<file path="src/rtl/door_lock_ctrl.sv">
// rtl/door_lock_ctrl.sv - keypad code lock: entry, timed open, error blink, fail count
// Define LOCKOUT_EN to add a lockout state after MAX_FAIL consecutive failed codes.
module door_lock_ctrl #(
    parameter int NUM_KEYS = 4,
    parameter int CODE_LEN = 4,
    parameter int KW = $clog2(NUM_KEYS),
    parameter logic [CODE_LEN*KW-1:0] RESET_CODE = {2'd3, 2'd1, 2'd2, 2'd0},
    parameter int TIMEOUT = 10,
    parameter int OPEN_TIME = 3,
    parameter int BLINK_HALF = 1,
    parameter int BLINKS = 3,
    parameter int MAX_FAIL = 3,
    parameter int LOCKOUT_TIME = 20
) (
    input  logic                   clk,
    input  logic                   reset,
    input  logic [NUM_KEYS-1:0]    btn,
    input  logic                   code_we,
    input  logic [CODE_LEN*KW-1:0] code_in,
    output logic                   door_open,
    output logic                   green_led,
    output logic                   red_led,
    output logic                   locked_out,
    output logic [3:0]             fail_cnt
);

    typedef enum logic [2:0] {
        S_IDLE,
        S_ENTRY,
        S_OPEN,
        S_ERROR
`ifdef LOCKOUT_EN
        , S_LOCKOUT
`endif
    } state_t;

    localparam logic [3:0]  LAST_DIGIT = 4'(CODE_LEN - 1);
    localparam logic [15:0] TO_LAST    = 16'(TIMEOUT - 1);
    localparam logic [15:0] OPEN_LAST  = 16'(OPEN_TIME - 1);
    localparam logic [15:0] ERR_LAST   = 16'(2 * BLINKS * BLINK_HALF - 1);
    localparam logic [15:0] BLINK_LAST = 16'(2 * BLINK_HALF - 1);
    localparam logic [15:0] BH         = 16'(BLINK_HALF);
`ifdef LOCKOUT_EN
    localparam logic [15:0] LOCK_LAST  = 16'(LOCKOUT_TIME - 1);
    localparam logic [3:0]  FAIL_LIMIT = 4'(MAX_FAIL);
`endif

    state_t                 state;
    logic [CODE_LEN*KW-1:0] code_reg;
    logic [NUM_KEYS-1:0]    btn_prev;
    logic [3:0]             digit_cnt;
    logic                   mismatch;
    logic [15:0]            timer;
    logic [15:0]            blink;

    logic [NUM_KEYS-1:0]    rise;
    logic [NUM_KEYS-1:0]    exp_hot;
    logic [KW-1:0]          cur_digit;
    logic                   press;
    logic                   mm_total;

    // A multi-key rise never equals the one-hot expectation, so it counts as a wrong digit.
    always_comb begin
        rise      = btn & ~btn_prev;
        press     = |rise;
        cur_digit = code_reg[digit_cnt*KW +: KW];
        exp_hot   = NUM_KEYS'(1) << cur_digit;
        mm_total  = mismatch | (rise != exp_hot);
    end

`ifndef LOCKOUT_EN
    assign locked_out = 1'b0;
`endif

    always_ff @(posedge clk or posedge reset) begin
        if (reset) begin
            state     <= S_IDLE;
            code_reg  <= RESET_CODE;
            btn_prev  <= '0;
            digit_cnt <= '0;
            mismatch  <= 1'b0;
            timer     <= '0;
            blink     <= '0;
            fail_cnt  <= '0;
            door_open <= 1'b0;
            green_led <= 1'b0;
            red_led   <= 1'b0;
`ifdef LOCKOUT_EN
            locked_out <= 1'b0;
`endif
        end else begin
            btn_prev <= btn;
            case (state)
                S_IDLE, S_ENTRY: begin
                    if (press) begin
                        timer <= '0;
                        if (digit_cnt == LAST_DIGIT) begin
                            digit_cnt <= '0;
                            mismatch  <= 1'b0;
                            if (mm_total) begin
                                state   <= S_ERROR;
                                red_led <= 1'b1;
                                blink   <= '0;
                                if (fail_cnt != 4'hF) fail_cnt <= fail_cnt + 4'd1;
                            end else begin
                                state     <= S_OPEN;
                                door_open <= 1'b1;
                                green_led <= 1'b1;
                                fail_cnt  <= '0;
                            end
                        end else begin
                            state     <= S_ENTRY;
                            digit_cnt <= digit_cnt + 4'd1;
                            mismatch  <= mm_total;
                        end
                    end else if (state == S_IDLE) begin
                        if (code_we) code_reg <= code_in;
                    end else if (timer == TO_LAST) begin
                        state     <= S_IDLE;
                        digit_cnt <= '0;
                        mismatch  <= 1'b0;
                        timer     <= '0;
                    end else begin
                        timer <= timer + 16'd1;
                    end
                end
                S_OPEN: begin
                    if (timer == OPEN_LAST) begin
                        state     <= S_IDLE;
                        door_open <= 1'b0;
                        green_led <= 1'b0;
                        timer     <= '0;
                    end else begin
                        timer <= timer + 16'd1;
                    end
                end
                S_ERROR: begin
                    if (timer == ERR_LAST) begin
                        red_led <= 1'b0;
                        timer   <= '0;
                        blink   <= '0;
                        state   <= S_IDLE;
`ifdef LOCKOUT_EN
                        if (fail_cnt >= FAIL_LIMIT) begin
                            state      <= S_LOCKOUT;
                            locked_out <= 1'b1;
                        end
`endif
                    end else begin
                        timer <= timer + 16'd1;
                        // Blink phase restarts each 2*BLINK_HALF cycles with the LED on.
                        if (blink == BLINK_LAST) begin
                            blink   <= '0;
                            red_led <= 1'b1;
                        end else begin
                            blink   <= blink + 16'd1;
                            red_led <= (blink + 16'd1) < BH;
                        end
                    end
                end
`ifdef LOCKOUT_EN
                S_LOCKOUT: begin
                    if (timer == LOCK_LAST) begin
                        state      <= S_IDLE;
                        locked_out <= 1'b0;
                        fail_cnt   <= '0;
                        timer      <= '0;
                    end else begin
                        timer <= timer + 16'd1;
                    end
                end
`endif
                default: state <= S_IDLE;
            endcase
        end
    end

endmodule

</file>
<file path="config.mk">
export PLATFORM = ihp-sg13g2
export DESIGN_NAME = door_lock_ctrl
export DESIGN_NICKNAME = d
export VERILOG_FILES = /design/src/rtl/door_lock_ctrl.sv
export SDC_FILE = /design/constraint.sdc
export NUM_CORES = 1
export LEC_CHECK = 0
export ABC_AREA = 1
export BUFFER_PORTS_ARGS = -buffer_cell sg13g2_buf_2
export CAP_MARGIN = 20
export CELL_PAD_IN_SITES_DETAIL_PLACEMENT = 1
export CELL_PAD_IN_SITES_GLOBAL_PLACEMENT = 2
export CORE_ASPECT_RATIO = 1.1
export CORE_UTILIZATION = 40
export CTS_CLUSTER_DIAMETER = 200
export DETAILED_ROUTE_END_ITERATION = 10
export PLACE_DENSITY = 0.91
export REMOVE_ABC_BUFFERS = 1
export SLEW_MARGIN = 25
export SYNTH_ARGS = -nofsm -noshare
export SYNTH_HDL_FRONTEND = slang
export SYNTH_SLANG_ARGS = --single-unit
export TNS_END_PERCENT = 10
</file>
<file path="constraint.sdc">
create_clock -name clk -period 4.1 [get_ports clk]
set_input_delay 0.205 -clock clk [delete_from_list [all_inputs] [get_ports clk]]
set_output_delay 0.205 -clock clk [all_outputs]
set_load 0.1 [all_outputs]
</file>
==> metrics.yaml <==
status:
  status: "finished with violations"
  violations: "fanout limit"
worst_setup_path:
  path_buf_inv: 3
  rrSetupSlack_ns: 2.40
  cp.arrival_ns: 1.91
  r2r_end: "blink[8]$_DFFE_PP0P_"
  reg2reg_depth: 14
  reg2reg_from: "digit_cnt[0]$_DFFE_PP0P_"
  critical_path_required_ns: 4.30
  critPathCaptureType: "flop"
  critical_path_class: "reg2reg"
  critical_path.top_delay_family: "simple AND/OR/NAND/NOR gates"
  slowest_stage: "dfrbpq_1"
  crit_top_cell: "nand2_2"
  start_kind: "flop"
  worstPathMaxFanout: 8
  max_stage_delay_ns: 0.25
  cp_cell_sequence: "nand2_2 > inv_1 > a21oi_1 > o21ai_1 > nand2_1 > o21ai_1 > nor2_1 > nand2_2 > nand3_1 > nand2_2 > buf_1 > buf_1 > nand2_1 > a22oi_1"
clocking:
  cts_made_buffers: 17
  path_clk_slew_ns: 0.03
  htreeDepth: 4
  cts_tree: "built"
  clock_latency_ns: 0.33
  cts_hold_buffers: 6
  cts_setup_buffers: 0
  cts.repair.resized: 0
  root_buffer: "buf_4"
  cts.path.max_buffers: 2
  cts.sinks: 57
timing:
  fmax_mhz: 588
  worst_slack_ns: 2.40
  drv_fanout: 1
  hold_viol: 0
  min_period_ns: 1.70
  setup_viol: 0
  finalSetupTns_ns: 0
  final_max_slew_viol_count: 0
  tightest_slew_ns: 0.279
  maxSlewHeadroom_pct: 88.9
  fin_hold_ws_ns: 0.0254
  rsz0062_at_grt: "false"
  fin_crit_sh_pct: 41.5
  clock_skew_ns: 0.00340
cells_and_area:
  diodes: 0
  nFillCells: 922
  utilization_pct: 47.3
  multi_input_area_um2: 2120
  seq_area_um2: 2790
  finalNetCount: 427
  syn_to_final_growth_pct: 14.5
  layout-drive-gt1-share_pct: 13.9
floorplanning:
  tap_cells: 0
  ioPinCount: 23
  core_area_um2: 12800
  rows: 31
  die_y_um: 156
  die_area_um2: 22500
  die_width_um: 145
  floorplan.initialDensity_pct: 41.3
min_path:
  hold_depth: 2
  hold_start: "code_in[7]"
  hp-class: "in2reg"
  min_to: "code_reg[7]$_DFFE_PP1P_"
global_route:
  grt_max_degree: 17
  grt_overflow_total: 0
  antenna_found_initial: 0
  grt_pass1_wl_mm: 15.5
  grt_pass1_vias: 2612
  grtUsageTotal_pct: 6.06
yosys:
  synth_seq_cells: 57
  synthCells: 358
  syn_area_um2: 5300
  synth_sequential_area_ratio_pct: 52.7
  synth_warnings: 1
  syn_area_per_cell_um2: 14.8
  post_synth_num_cell_types: 29
detailed_routing:
  detail_route.vias_per_cell: 5.96
  dr.pass1.iters: 4
  avgRoutedWirePerCell_um: 22.4
  drtIter0Drc: 106
  route.metal3.wl_mm: 3.81
  wl_metal4_um: 99
  wirelength_mm: 9.34
  wl_metal2_mm: 5.43
  vias: 2485
  drc_errors: 0
  drtAntennaViolNets: 0
power:
  p_leak_uw: 0.408
  total_power_uw: 1970
  irDropWorstVdd_v: 0.00411
  powerDensity_nw_per_um2: 324
run:
  max_cap_violations: 0
placement:
  io_buffers: 21
  place_congestion: 0.483
  dp_slack_ns: 2.40
  dp_hpwl_mm: 7.17
==> layout by cell type (no fill, tap or decap), types with 6 or more instances in the layout <==
master / count
buf_2: 21
dfrbpq_1: 57
nand2_1: 47
o21ai_1: 34
inv_1: 63
nor4_1: 6
nand4_1: 10
nor2_1: 38
nand2_2: 8
nand2b_1: 7
buf_1: 13
buf_8: 16
dlygate4sd3_1: 6
nand3_1: 21
nor2b_1: 6
nor3_1: 15
a21oi_1: 22
==> final cells by class <==
type                       count  share of cell area [%]
timing repair buffer          40                    6.31
clock inverter                 7                   0.628
inverter                      59                    5.44
clock buffer                  17                    6.46
multi-input combinational    236                    35.0
tie                            1                   0.120
sequential                    57                    46.0
==> synth_stat cells (all sizes together) <==
library cell	count	area share [%]
o21ai	34	5.8
tielo	1	0.14
and2	2	0.34
nand2b	7	1.2
a21oi	22	3.8
mux2	4	1.4
buf	5	0.86
nand3	21	3.6
nand4	10	2.1
a22oi	3	0.61
a21o	1	0.24
dfrbpq	57	53
inv	59	6.2
nor2b	7	1.3
nor3	18	3.5
a221oi	1	0.27
and3	1	0.24
nor4	6	1.2
nor2	43	6.2
nand2	55	8.1
nand3b	1	0.24
==> per-stage QoR <==
step | instances | cell area [um^2]
floorplan | 353 | 5250
global placement | 387 | 5540
detailed placement | 387 | 5540
CTS | 417 | 6070
global route | 417 | 6070
finish | 417 | 6070
==> worst max-delay path by stage <==
stage / slack [ns] / end / depth (start not counted) / from
2_1_floorplan: 2.69 / blink[0]$_DFFE_PP0P_ / 1 / reset
3_3_place_gp: 2.48 / fail_cnt[0]$_DFFE_PP0P_ / 11 / btn[1]
3_5_place_dp: 2.40 / blink[8]$_DFFE_PP0P_ / 14 / digit_cnt[0]$_DFFE_PP0P_
4_1_cts: 2.38 / blink[8]$_DFFE_PP0P_ / 14 / digit_cnt[0]$_DFFE_PP0P_
5_1_grt: 2.20 / blink[8]$_DFFE_PP0P_ / 14 / digit_cnt[0]$_DFFE_PP0P_
6_report: 2.40 / blink[8]$_DFFE_PP0P_ / 14 / digit_cnt[0]$_DFFE_PP0P_
==> power by group <==
group / internal, uW / switching, uW
logic: 158 / 356
clock network: 298 / 164
registers: 931 / 60.3
total: 1390 / 580
==> per-layer routing <==
metal / track usage, % / part of all wire (%)
Metal5: 0 / 0
Metal4: 0 / 1.1
Metal2: 16.5 / 58
Metal3: 8.81 / 41
==> logic make-up (layout without fill, tap and decap cells) <==
kind of cell    after synthesis  count (layout)  synth area share (%)
buf+inv                      64             123                  7.09
compound gates               61              61                  10.7
other cells                   1               1                 0.137
mux                           4               4                  1.37
simple gates                171             171                  28.0
flops                        57              57                  52.7
Note: power is estimated with default switching activity, not from simulation.
